`src/rtl/seven_seg_scan_ctrl.sv`:
```
// Time-multiplexed scan controller for an N-digit seven-segment bank: drives one shared
// decoder, inserts a blanking gap between digits and swaps the displayed value only per frame.
module seven_seg_scan_ctrl #(
  parameter int unsigned NUM_DIGITS   = 4,
  parameter int unsigned REFRESH_DIV  = 50000,
  parameter int unsigned BLANK_CYCLES = 500
) (
  input  logic                    clk,
  input  logic                    rst,
  input  logic                    load,
  input  logic [4*NUM_DIGITS-1:0] value_in,
  input  logic                    lz_en,
  output logic [3:0]              bin_out,
  output logic                    seg_blank,
  output logic [NUM_DIGITS-1:0]   digit_en,
  output logic                    frame_start
);

  localparam int unsigned IdxW = $clog2(NUM_DIGITS);
  localparam int unsigned CntW = $clog2(REFRESH_DIV);
  localparam int unsigned ValW = 4 * NUM_DIGITS;

  localparam logic [IdxW-1:0] LastIdx   = IdxW'(NUM_DIGITS - 1);
  localparam logic [CntW-1:0] LastCnt   = CntW'(REFRESH_DIV - 1);
  localparam logic [CntW-1:0] LastBlank = CntW'(BLANK_CYCLES - 1);

  typedef enum logic [0:0] {StBlank, StDrive} state_e;

  state_e            state_q, state_d;
  logic [IdxW-1:0]   idx_q, idx_d;
  logic [CntW-1:0]   cnt_q, cnt_d;
  logic              run_q;
  logic [ValW-1:0]   active_q, active_d;
  logic [ValW-1:0]   pend_q, pend_d;
  logic              pend_vld_q, pend_vld_d;
  logic              dark_q, dark_d;
  logic              boundary;

  logic [3:0]            bin_out_d;
  logic                  seg_blank_d;
  logic [NUM_DIGITS-1:0] digit_en_d;
  logic                  frame_start_d;

  always_ff @(posedge clk) begin
    if (rst) begin
      state_q     <= StBlank;
      idx_q       <= '0;
      cnt_q       <= '0;
      run_q       <= 1'b0;
      active_q    <= '0;
      pend_q      <= '0;
      pend_vld_q  <= 1'b0;
      dark_q      <= 1'b0;
      bin_out     <= '0;
      seg_blank   <= 1'b1;
      digit_en    <= '0;
      frame_start <= 1'b0;
    end else begin
      state_q     <= state_d;
      idx_q       <= idx_d;
      cnt_q       <= cnt_d;
      run_q       <= 1'b1;
      active_q    <= active_d;
      pend_q      <= pend_d;
      pend_vld_q  <= pend_vld_d;
      dark_q      <= dark_d;
      bin_out     <= bin_out_d;
      seg_blank   <= seg_blank_d;
      digit_en    <= digit_en_d;
      frame_start <= frame_start_d;
    end
  end

  // Registers hold the slot position shown this cycle; run_q low means the next edge
  // is the first frame boundary after reset.
  always_comb begin
    state_d    = state_q;
    idx_d      = idx_q;
    cnt_d      = cnt_q + 1'b1;
    dark_d     = dark_q;
    boundary   = 1'b0;
    active_d   = active_q;
    pend_d     = pend_q;
    pend_vld_d = pend_vld_q;

    if (!run_q) begin
      state_d  = StBlank;
      idx_d    = '0;
      cnt_d    = '0;
      boundary = 1'b1;
    end else if (cnt_q == LastCnt) begin
      cnt_d   = '0;
      state_d = StBlank;
      if (idx_q == LastIdx) begin
        idx_d    = '0;
        boundary = 1'b1;
      end else begin
        idx_d = idx_q + 1'b1;
      end
    end else if (cnt_q == LastBlank) begin
      // Suppression is decided once at DRIVE entry so lz_en never changes a lit slot.
      state_d = StDrive;
      dark_d  = lz_en && (idx_q != '0) && ((active_q >> (4 * idx_q)) == '0);
    end

    if (boundary) begin
      if (load) begin
        active_d = value_in;
      end else if (pend_vld_q) begin
        active_d = pend_q;
      end
      pend_vld_d = 1'b0;
    end else if (load) begin
      pend_d     = value_in;
      pend_vld_d = 1'b1;
    end
  end

  always_comb begin
    frame_start_d = boundary;
    bin_out_d     = active_d[4*idx_d +: 4];
    digit_en_d    = '0;
    seg_blank_d   = 1'b1;
    if (state_d == StDrive && !dark_d) begin
      digit_en_d[idx_d] = 1'b1;
      seg_blank_d       = 1'b0;
    end
  end

endmodule

```
`config.mk`:
```
export PLATFORM = ihp-sg13g2
export DESIGN_NAME = seven_seg_scan_ctrl
export DESIGN_NICKNAME = d
export VERILOG_FILES = /design/src/rtl/seven_seg_scan_ctrl.sv
export SDC_FILE = /design/constraint.sdc
export NUM_CORES = 1
export LEC_CHECK = 0
export ABC_AREA = 1
export ABC_CLOCK_PERIOD_IN_PS = 2700
export BUFFER_PORTS_ARGS = -buffer_cell sg13g2_buf_2
export CELL_PAD_IN_SITES_DETAIL_PLACEMENT = 0
export CELL_PAD_IN_SITES_GLOBAL_PLACEMENT = 1
export CORE_ASPECT_RATIO = 1.2
export CORE_MARGIN = 18
export CORE_UTILIZATION = 25
export DETAILED_ROUTE_END_ITERATION = 6
export PLACE_DENSITY = 0.57
export SLEW_MARGIN = 10
export SYNTH_ARGS = -nofsm -noshare
export SYNTH_HDL_FRONTEND = slang
export SYNTH_SLANG_ARGS = --single-unit
```
`constraint.sdc`:
```
create_clock -name clk -period 2.7 [get_ports clk]
set_clock_uncertainty 0.1 [all_clocks]
set_input_delay 0.27 -clock clk [delete_from_list [all_inputs] [get_ports clk]]
set_output_delay 0.27 -clock clk [all_outputs]
set_load 0.01 [all_outputs]
```
### Word-level counts from Yosys, hierarchy flattened

Cells that the tools add are included.

* register bits: 64
* input bits: 20
* output and inout port bits: 10

* add/subtract/negate cells: 2
* order comparisons: 2
* equality and inequality tests: 3
* shift-type cells: 2
* muxes and demuxes: 19
* bitwise operators: 3
* reductions and logical operators: 11

Operator list (number)
* 16-bit two-way mux: 3
* 16-bit by 1-bit adder with 16-bit output (second input constant): 1
* 16-bit == test (second input constant): 1
* 16-bit by 9-bit == test with 1-bit output (second input constant): 1
* 16-bit logical NOT: 1
* 16-bit by 5-bit indexed part select with 4-bit output: 1
* 16-bit by 4-bit right shift with 16-bit output: 1
* 1-bit two-way mux: 12
* 2-bit two-way mux: 3
* 1-bit logical AND: 4
* 2-bit OR reduction: 2
* 2-bit by 3-bit less-than comparator with 1-bit output (second input constant): 1
* 1-bit NOT: 3
* 3-bit OR reduction: 1
* 2-bit by 1-bit adder with 2-bit output (second input constant): 1
* 1-bit demux with 2-bit select: 1
* 2-bit == test (second input constant): 1
* 2-bit by 1-bit greater-or-equal comparator with 1-bit output (second input constant): 1
* 2-bit AND reduction: 1
* 2-bit nonzero test: 1
* 1-bit logical NOT: 1

### Logic depth before layout (Yosys ltp)

Gate-level depths: netlist (run 1).

* depth after elaboration: 10
* depth in mapped cells: 13
* depth with buffers taken out: 13

### Worst setup path before layout (run 1)

No wires, ideal clock.

* kind: register to register
* from: register cnt_q[0]
* to: register bin_out[2]
* library setup time: 0.120 ns
* arrival time: 1.077 ns
* data required time: 2.480 ns
* setup slack: 1.403 ns
* cell stages (with the launch flop): 14
* period minus slack after synthesis: 1.297 ns
* cell sequence: dfrbpq_1 nand2_2 nor2_2 nand2_2 nor2_2 nand3_1 nand2_2 buf_8 nand2b_2 o21ai_1 nand2_1 nand2_1 nor2_1 nor2_2

* longest elaborated chain between the ends: 5
* elaborated cells between the ends (all ways): 7
* classes of those cells: 1 x eq/ne; 1 x shift; 5 x mux

Ends and longest elaborated chain
* from (decl): RTL line 31 `logic [CntW-1:0] cnt_q, cnt_d;`
* from (signal assigned): RTL line 61 `cnt_q <= cnt_d;`
* 16-bit == test (*): RTL line 91 `end else if (cnt_q == LastCnt) begin`
* 1-bit two-way mux: RTL line 91
* 1-bit two-way mux: RTL line 86 `if (!run_q) begin`
* 16-bit two-way mux: RTL line 106 `if (boundary) begin`
* 16-bit by 5-bit indexed part select with 4-bit output (*): RTL line 121 `bin_out_d = active_d[4*idx_d +: 4];`
* to (signal assigned): RTL line 67 `bin_out <= bin_out_d;`
* to (decl): RTL line 13 `output logic [3:0] bin_out,`

Mark *: on every way between the ends. The rest lies on a longest branch, timed or not.
A chain may end at the register's enable or synchronous reset.

### Final worst setup path (run 1)

* from: register cnt_q[11]
* to: register bin_out[3]

The elaborated chain is that of the path after synthesis.

==> run metrics, run 1 <==
placed wire-length estimate between 9000 and 10,000 µm; fin. max-slew vios 0; syn_area_per_cell roughly 15 µm²; CORE AREA 24,410 µm²; sequential area share after synthesis roughly half; routed via count between 2,000 and 3,000; root buf cell buf_8; FF-to-FF setup slack a little under 800 ps; area taken by flip-flops and latches 3135 µm²; fraction of layout cells with a size suffix above 1 a little over an eighth; HP Class primary input to flop; post-synthesis cell count 425; post-route ant nets 0; Post CTS Setup Buffer Count 0; die height 208.7 µm; Setup TNS 0 ps; top post-synthesis cells by area dfrbpq_1 (50%), o21ai_1 (7.2%), nand2_1 (7.0%), a21oi_1 (5.4%), inv_1 (5.0%); Resized Gates After CTS 0; Metal2 usage in global routing between 10 and 15%; WS Path Type flop to flop; DRT Metal2 WL ~6500 µm; dominant cell type by area after synthesis dfrbpq_1; CTS tree done; Post-route DRC 0; Initial Util ~25%; Clock Latency Late Sink 290 ps; Via density around 5.1; worst setup margin roughly 800 ps; CTS Buffer Depth 2; clk sink count 64; mux share of post-synthesis cell area 0%; Reg clk slew, reported paths 30 ps; hold_buf cts 1; complex-gate fraction of the synthesized area 13.03%; max-fanout violation count 1; placed cells 526; Cell Count, Final, Fillers Out about 540; Fin. Hold Viols 0; Critical Path AT between 1500 and 2000 ps; Metal4 wire len between 60 and 70 µm; Setup violations, final 0; Rel. slew slack 83.57%; CP max FO 8; ratio of final minimum period to clock period between 70% and 80%; Max Clock Freq about 520 MHz; routability-driven placement congestion ratio slightly below 0.5; initial antenna violation count 0; Ports 30; grt Metal4 use 0%; DR iter-0 viols 81; die footprint 37,540 µm²; routed wire length between 10,000 and 15,000 µm; Syn-to-layout area delta 23.60%; largest net degree at the start of global routing 17; Routed WL per cell around 21 µm; row count 45; GRT Util Overall 4.482%; worst-margin pin slew 411.9 ps; CP Capture Type flop; global-route wire length before repair between 15,000 and 20,000 µm; Final min period around 1900 ps; Fill cells between 1,500 and 2,000; busiest grt layer Metal2; register bit total from synthesis 64; Max Cap Violations 0; Die W approximately 180 µm; Post-Synthesis Cell Area between 6000 and 7000 µm²; PD cells roughly 350 nW/µm²; CTS buffer count 17; total grt overflow 0; Worst IR Drop VDD between 5000 and 6000 µV; port bufs 29; Ys Warns 1; Metal3 usage 7.142%; post-synth top area share between 50% and 60%; Multi-input gate area 2537 µm²; largest family of logic cells by synthesized area simple AND/OR/NAND/NOR gates; CP startpoint kind flop; Cell variety after synth 24; status complete, but fails checks; CP required 2770 ps; Taps Inserted 0; NumNets Final about 570; # diodes 0; Leak approximately 1100 nW; xor and xnor area share after synthesis 0%; Simple-Gate Fraction of Synth Area between 20 and 30%; total length of routed Metal3 wires 4912 µm; pre-CTS setup slack 794.6 ps; unrepaired setup endpoints after global routing no; # H-tree levels 4; Detailed Routing Iterations Pass 1 4; violated checks max-fanout violations; vias in the first global route 2,939
-- cell type report --
class / instances / share of cell area (%)
flip-flops and latches: 64 / 40.83
tie cells: 64 / 6.049
multi-input cells: 284 / 33.03
repair buffers: 57 / 6.191
inverters: 58 / 4.135
clock buffers: 17 / 9.759
-- cell families after synthesis --
kind of cell	count (synthesis)
AND/OR/NAND/NOR	196
AO/OA/AOI/OAI	88
buffers and inverters	76
flip-flops	64
other	1
-- critical path, cell delays in order (launching register included) --
cell and delay (ps):
dfrbpq_1 210, nor2_1 80, nand2_1 110, nor3_2 160, nand3_1 110, nand2_2 110, buf_1 150, buf_1 180
buf_1 210, o21ai_1 140, nand2_1 50, nand2_1 50, nor2_1 70, nor2_1 50
-- worst paths after layout --
path                                   from          to  cells past startpoint
worst max-delay path              cnt_q[11]  bin_out[3]                     13
worst min-delay path            value_in[1]   pend_q[1]                      3
worst max register to register    cnt_q[11]  bin_out[3]                     13
worst min register to register    pend_q[9]   pend_q[9]                      2
-- metal layers --
layer   share of wire, %  up-vias
Metal3                43       14
Metal5                 0        -
Metal4              0.53        0
Metal1                 -     1578
Metal2                57     1175
-- cell usage after synthesis --
master / number
nand4_1: 6
nand2_2: 5
tiehi: 1
nor3_2: 3
nor2_2: 3
nand2b_1: 3
a221oi_1: 1
nand3b_1: 2
a21oi_2: 1
nand2b_2: 13
nor3_1: 18
nor2_1: 37
o21ai_1: 49
nand2_1: 60
a21oi_1: 37
buf_8: 5
nor2b_1: 5
inv_2: 1
nand3_1: 8
buf_2: 2
and2_1: 33
dfrbpq_1: 64
buf_1: 11
inv_1: 57
-- report_power, final --
part           internal, mW  switching (mW)
Sequential             1.32          0.0100
Clock                 0.885           0.347
Combinational        0.0492          0.0767
-- sequential cells by signal, summed over array words and instances, names as in the netlist --
name / cells
active_q: 16
cnt_q: 16
pend_q: 16
bin_out: 4
digit_en: 4
idx_q: 2
dark_q: 1
frame_start: 1
pend_vld_q: 1
run_q: 1
seg_blank: 1
state_q: 1
-- layout by cell type, fill, tap and decap left out, drive strengths merged --
cell type    count
buf             73
nand2           65
dfrbpq          64
tiehi           64
inv             58
o21ai           49
nor2            40
a21oi           38
and2            33
nor3            21
nand2b          16
nand3            8
nand4            6
nor2b            5
nand3b           2
a221oi           1
dlygate4sd3      1
-- through the flow --
step / instance area (µm²) / total power, mW / hold slack [ps] / util (%)
2_1_floorplan: 6670 / 1.429 / 165.8 / -
3_3_place_gp: 6913 / 1.467 / 176.0 / 28.32
3_5_place_dp: 6913 / 1.468 / 178.3 / 28.32
4_1_cts: 7679 / 2.720 / 70.33 / 31.45
5_1_grt: 7679 / 2.782 / 77.12 / 31.45
6_report: 7679 / 2.689 / 89.24 / 31.45
Note: power is estimated with default switching activity, not from simulation.
==> run 2: changes to the inputs <==
--- a/config.mk
+++ b/config.mk
@@ -6,7 +6,7 @@
 export NUM_CORES = 1
 export LEC_CHECK = 0
 export ABC_AREA = 1
-export ABC_CLOCK_PERIOD_IN_PS = 2700
+export ABC_CLOCK_PERIOD_IN_PS = 1870
 export BUFFER_PORTS_ARGS = -buffer_cell sg13g2_buf_2
 export CELL_PAD_IN_SITES_DETAIL_PLACEMENT = 0
 export CELL_PAD_IN_SITES_GLOBAL_PLACEMENT = 1
==> constraint.sdc (replaced) <==
create_clock -name clk -period 1.87 [get_ports clk]
set_clock_uncertainty 0.1 [all_clocks]
set_input_delay 0.187 -clock clk [delete_from_list [all_inputs] [get_ports clk]]
set_output_delay 0.187 -clock clk [all_outputs]
set_load 0.01 [all_outputs]
==> run 2 against run 1 <==
Net effect: via count grew 0.29%; clock-buffer cell count did not move; sequential share of layout area fell by 0.61 points; the run still ends with max-fanout violations unresolved; die area unchanged; critical path type unchanged; flip-flop and latch count is the same; critical endpoint is now bin_out[1]; clock power increased by 44%; sequential power increased by 44%.
==> run metrics, run 2 (same netlist as run 1, synthesis figures left out) <==
status complete, but fails checks; violated checks max-fanout violations; Critical Path AT ~1700 ps; global-route wire length before repair between 15,000 and 20,000 µm; FF-to-FF setup slack 210 ps; fraction of layout cells with a size suffix above 1 between 10% and 20%; row count 45; hold_buf cts 7; Setup violations, final 0; Syn-to-layout area delta 25.47%; CP max FO 8; Max Cap Violations 0; # H-tree levels 4; Clock Latency Late Sink 300 ps; Taps Inserted 0; port bufs 29; worst setup margin 210.9 ps; Worst Hold Launch value_in[5]; HP Class primary input to flop; Initial Util about 25%; design area a little under 8000 µm²; die footprint approximately 38,000 µm²; Multi-input gate area between 2000 and 3000 µm²; most frequent cells in the layout dfrbpq_1 (64), tiehi (64), nand2_1 (60); routed wire length around 11,000 µm; Rel. slew slack roughly 85%; slowest CP cell dfrbpq_1; Fill cells 1,664; CORE AREA 24,410 µm²; Fin. Hold Viols 0; root buf cell buf_8; die height roughly 210 µm; Via density about 5.0; reg2reg start cnt_q[0]; Routed WL per cell 20.67 µm; post-route ant nets 0; reg-to-reg endpoint bin_out[1]; Resized Gates After CTS 0; Setup TNS 0 ps; PD cells 498.0 nW/µm²; CP dominant cell by count nand2_2; Max Clock Freq 602.8 MHz; max-fanout violation count 1; CTS Buffer Depth 2; routability-driven placement congestion ratio ~0.49; clk sink count 64; Reg clk slew, reported paths 30 ps; Post-route DRC 0; WS Path Type flop to flop; pre-CTS setup slack 183.8 ps; Slowest Stage Delay on Critical Path 210 ps; initial antenna violation count 0; placed wire-length estimate 9018 µm; area taken by flip-flops and latches about 3100 µm²; Worst R2R Path Depth 13; Placed Area approximately 6900 µm²; ratio of final minimum period to clock period 88.72%; CP Capture Type flop; GRT Util Overall between 4 and 5%; Worst Setup SP cnt_q[0]; CP startpoint kind flop; fin. max-slew vios 0; worst-margin pin slew approximately 390 ps; largest net degree at the start of global routing 17; Cell Count, Final, Fillers Out ~550; NumNets Final 573; Leak roughly 1100 nW; Buf+Inv Stages, Crit Path 2; Crit path max-delay family simple AND/OR/NAND/NOR gates; CP Cell Sequence nand2_2, nor2_2, nand2_2, nor2_2, nand3_1, nand2_2, buf_1, buf_2, o21ai_1, nand2_1, nand2_1, nor2_1, nor2_1; Detailed Routing Iterations Pass 1 4; Worst Hold Endpoint pend_q[5]; CTS tree done; CTS buffer count 17; Pwr Total 3.882 mW; total grt overflow 0; unrepaired setup endpoints after global routing no; CP required 1950 ps; Ports 30; DR iter-0 viols 82; vias in the first global route 2,911; # diodes 0; Final min period about 1700 ps; placed cells ~530; Post CTS Setup Buffer Count 0; routed via count around 2,800; Die W around 180 µm; depth of the worst hold-timing path 3; Worst IR Drop VDD 3226 µV; Regs by FF count active_q (16), cnt_q (16), pend_q (16)
[run 2: power breakdown]
group	internal, mW	total [mW]	switching, mW
Sequential	1.91	1.92	0.0142
Clock	1.28	1.77	0.495
Combinational	0.0787	0.188	0.109
Total	3.26	3.88	0.618
[run 2: final cells by class]
cell class,instances,area share [%]
Clock buffer,17,9.614
Timing Repair Buffer,64,7.588
Multi-Input combinational cell,284,32.54
Tie cell,64,5.959
Inverter,58,4.074
Sequential cell,64,40.22
[run 2: layer usage]
layer / part of all wire, % / global-route usage [%] / wire (µm) / vias to the layer above
Metal5: 0 / 0 / 0 / -
Metal1: - / - / - / 1602
Metal2: 56 / 11.33 / 6428 / 1153
Metal4: 1.5 / 0 / 176 / 0
Metal3: 42 / 6.962 / 4783 / 20
[run 2: worst max path at each step]
stage / cells past startpoint / slack [ps] / end
after floorplan: 13 / 570 / bin_out[2]
after global placement: 13 / 200 / bin_out[1]
after detailed placement: 13 / 180 / bin_out[1]
after CTS: 13 / 180 / bin_out[1]
after global routing: 14 / 30 / bin_out[3]
final: 13 / 210 / bin_out[1]
[run 2: worst min-delay path: stages]
cell and delay (ps):
buf_2 70, o21ai_1 90, a21oi_1 30
[run 2: per-stage QoR]
| step | hold slack (ps) | util [%] |
|---|---|---|
| 6_report | 14.34 | 31.93 |
| 5_1_grt | 6.889 | 31.93 |
| 4_1_cts | 0.3658 | 31.86 |
| 3_5_place_dp | 180.4 | 28.32 |
| 3_3_place_gp | 176.8 | 28.32 |
| 2_1_floorplan | 165.8 | - |
==> run 3: changes to the inputs <==
--- a/config.mk
+++ b/config.mk
@@ -14,7 +14,7 @@
 export CORE_MARGIN = 18
 export CORE_UTILIZATION = 25
 export DETAILED_ROUTE_END_ITERATION = 6
-export PLACE_DENSITY = 0.57
+export PLACE_DENSITY_LB_ADDON = 0.1
 export SLEW_MARGIN = 10
 export SYNTH_ARGS = -nofsm -noshare
 export SYNTH_HDL_FRONTEND = slang
==> run 3 against run 2 <==
Net effect: the run still ends with max-fanout violations unresolved; routed wire length up 5.2%; cell count up 0.18%; flip-flop and latch count unchanged; fmax is 2.5% higher; combinational power is 2% higher; design area barely moved; via count is 0.36% lower.
==> run metrics, run 3 (same netlist as run 1, synthesis figures left out) <==
vias in the first global route approximately 3,000; placed cells ~530; CP max FO 8; Max Cap Violations 0; port bufs 29; Detailed Routing Iterations Pass 1 5; Fin. Hold Viols 0; reg-to-reg endpoint bin_out[0]; Max Clock Freq about 600 MHz; max-fanout violation count 1; HP Class primary input to flop; Via density 5.009; WS Path Type flop to flop; Reg clk slew, reported paths 30 ps; CORE AREA 24,410 µm²; fin. max-slew vios 0; Ports 30; unrepaired setup endpoints after global routing no; row count 45; initial antenna violation count 0; Regs by FF count active_q (16), cnt_q (16), pend_q (16); Final min period between 1500 and 2000 ps; die height between 200 and 250 µm; Routed WL per cell about 22 µm; CP Capture Type flop; GRT Util Overall approximately 4.7%; # H-tree levels 4; Setup violations, final 0; depth of the worst hold-timing path 3; die footprint 37,540 µm²; PD cells 497.9 nW/µm²; Post-route DRC 0; ratio of final minimum period to clock period 86.55%; routed via count 2,765; NumNets Final approximately 570; # diodes 0; clk sink count 64; fraction of layout cells with a size suffix above 1 13.77%; Leak roughly 1100 nW; reg2reg start cnt_q[0]; total grt overflow 0; DR iter-0 viols about 120; Taps Inserted 0; Worst R2R Path Depth 14; post-route ant nets 0; utilization after layout between 30% and 40%; worst-margin pin slew roughly 370 ps; most frequent cells in the layout dfrbpq_1 (64), tiehi (64), nand2_1 (60); Initial Util about a quarter; Die W around 180 µm; CP required 1940 ps; FF-to-FF setup slack 250 ps; Syn-to-layout area delta 25.38%; Critical Path AT around 1700 ps; placed wire-length estimate between 9000 and 10,000 µm; Setup TNS 0 ps; hold_ws around 15 ps; CP startpoint kind flop; Clock Latency Late Sink roughly 290 ps; CTS Buffer Depth 2; violated checks max-fanout violations; routed wire length 11,980 µm; status complete, but fails checks; Worst IR Drop VDD approximately 4600 µV; global-route wire length before repair 18,870 µm; Cell Count, Final, Fillers Out 552; routability-driven placement congestion ratio between 0.4 and 0.5; largest net degree at the start of global routing 17; Worst Hold Launch value_in[4]; CTS buffer count 17; Pwr Total ~3.9 mW; Worst Hold Endpoint pend_q[4]; Rel. slew slack 85.22%; CTS tree done; root buf cell buf_8
-- run 3: changes by cell type in the layout (fill, tap and decap cells not counted) --
cell / change
buf_2: +3
dlygate4sd3_1: -2
-- run 3: final cells by class --
| type | instances | area (µm²) |
|---|---|---|
| Fill cell | 1677 | 16620 |
| Sequential cell | 64 | 3135 |
| Multi-Input combinational cell | 284 | 2537 |
| Clock buffer | 17 | 749.3 |
| Timing Repair Buffer | 65 | 586.1 |
| Tie cell | 64 | 464.5 |
| Inverter | 58 | 317.5 |
-- run 3: worst max path at each step --
| stage | start | end | slack, ps | cells past startpoint |
|---|---|---|---|---|
| final | cnt_q[0] | bin_out[0] | 250 | 14 |
| after global routing | cnt_q[0] | bin_out[3] | 40 | 14 |
| after CTS | cnt_q[0] | bin_out[0] | 210 | 14 |
| after detailed placement | cnt_q[0] | bin_out[0] | 230 | 14 |
| after global placement | cnt_q[0] | bin_out[0] | 240 | 14 |
| after floorplan | cnt_q[0] | bin_out[2] | 570 | 13 |
-- run 3: routing by layer --
| layer | wire length, µm | global-route usage, % | up-vias |
|---|---|---|---|
| Metal2 | 7026 | 12.19 | 1140 |
| Metal5 | 0 | 0 | - |
| Metal4 | 81 | 0 | 0 |
| Metal1 | - | - | 1606 |
| Metal3 | 4874 | 7.132 | 19 |
-- run 3: timing repair --
action / 4_1_cts / 5_1_grt
setup buffers: 0 / 0
resized for setup: 0 / 0
hold buffers: 6 / 0
endpoints found under the hold margin: 7 / 0
-- run 3: metrics by stage --
stage               cell area [µm²]  setup slack, ps
global placement               6942            235.2
floorplan                      6670            573.0
finish                         7789            251.5
global route                   7789            43.90
detailed placement             6942            231.9
CTS                            7789            212.8
-- run 3: power breakdown --
part	internal, mW	total [mW]	switching, mW
clock	1.28	1.77	0.489
combinational	0.0780	0.192	0.113
sequential	1.91	1.92	0.0138
total	3.26	3.88	0.616
-- run 3: critical path, cell delays in order, from the launching register on --
cell and delay [ps]:
dfrbpq_1 210, nand2_2 70, nor2_2 90, nand2_2 80
nor2_2 100, nand3_1 120, nand2_2 90, buf_2 140
buf_1 130, nand2b_1 70, o21ai_1 70, nand2_1 80
nand2_1 60, nor2_1 40, nor2_1 50
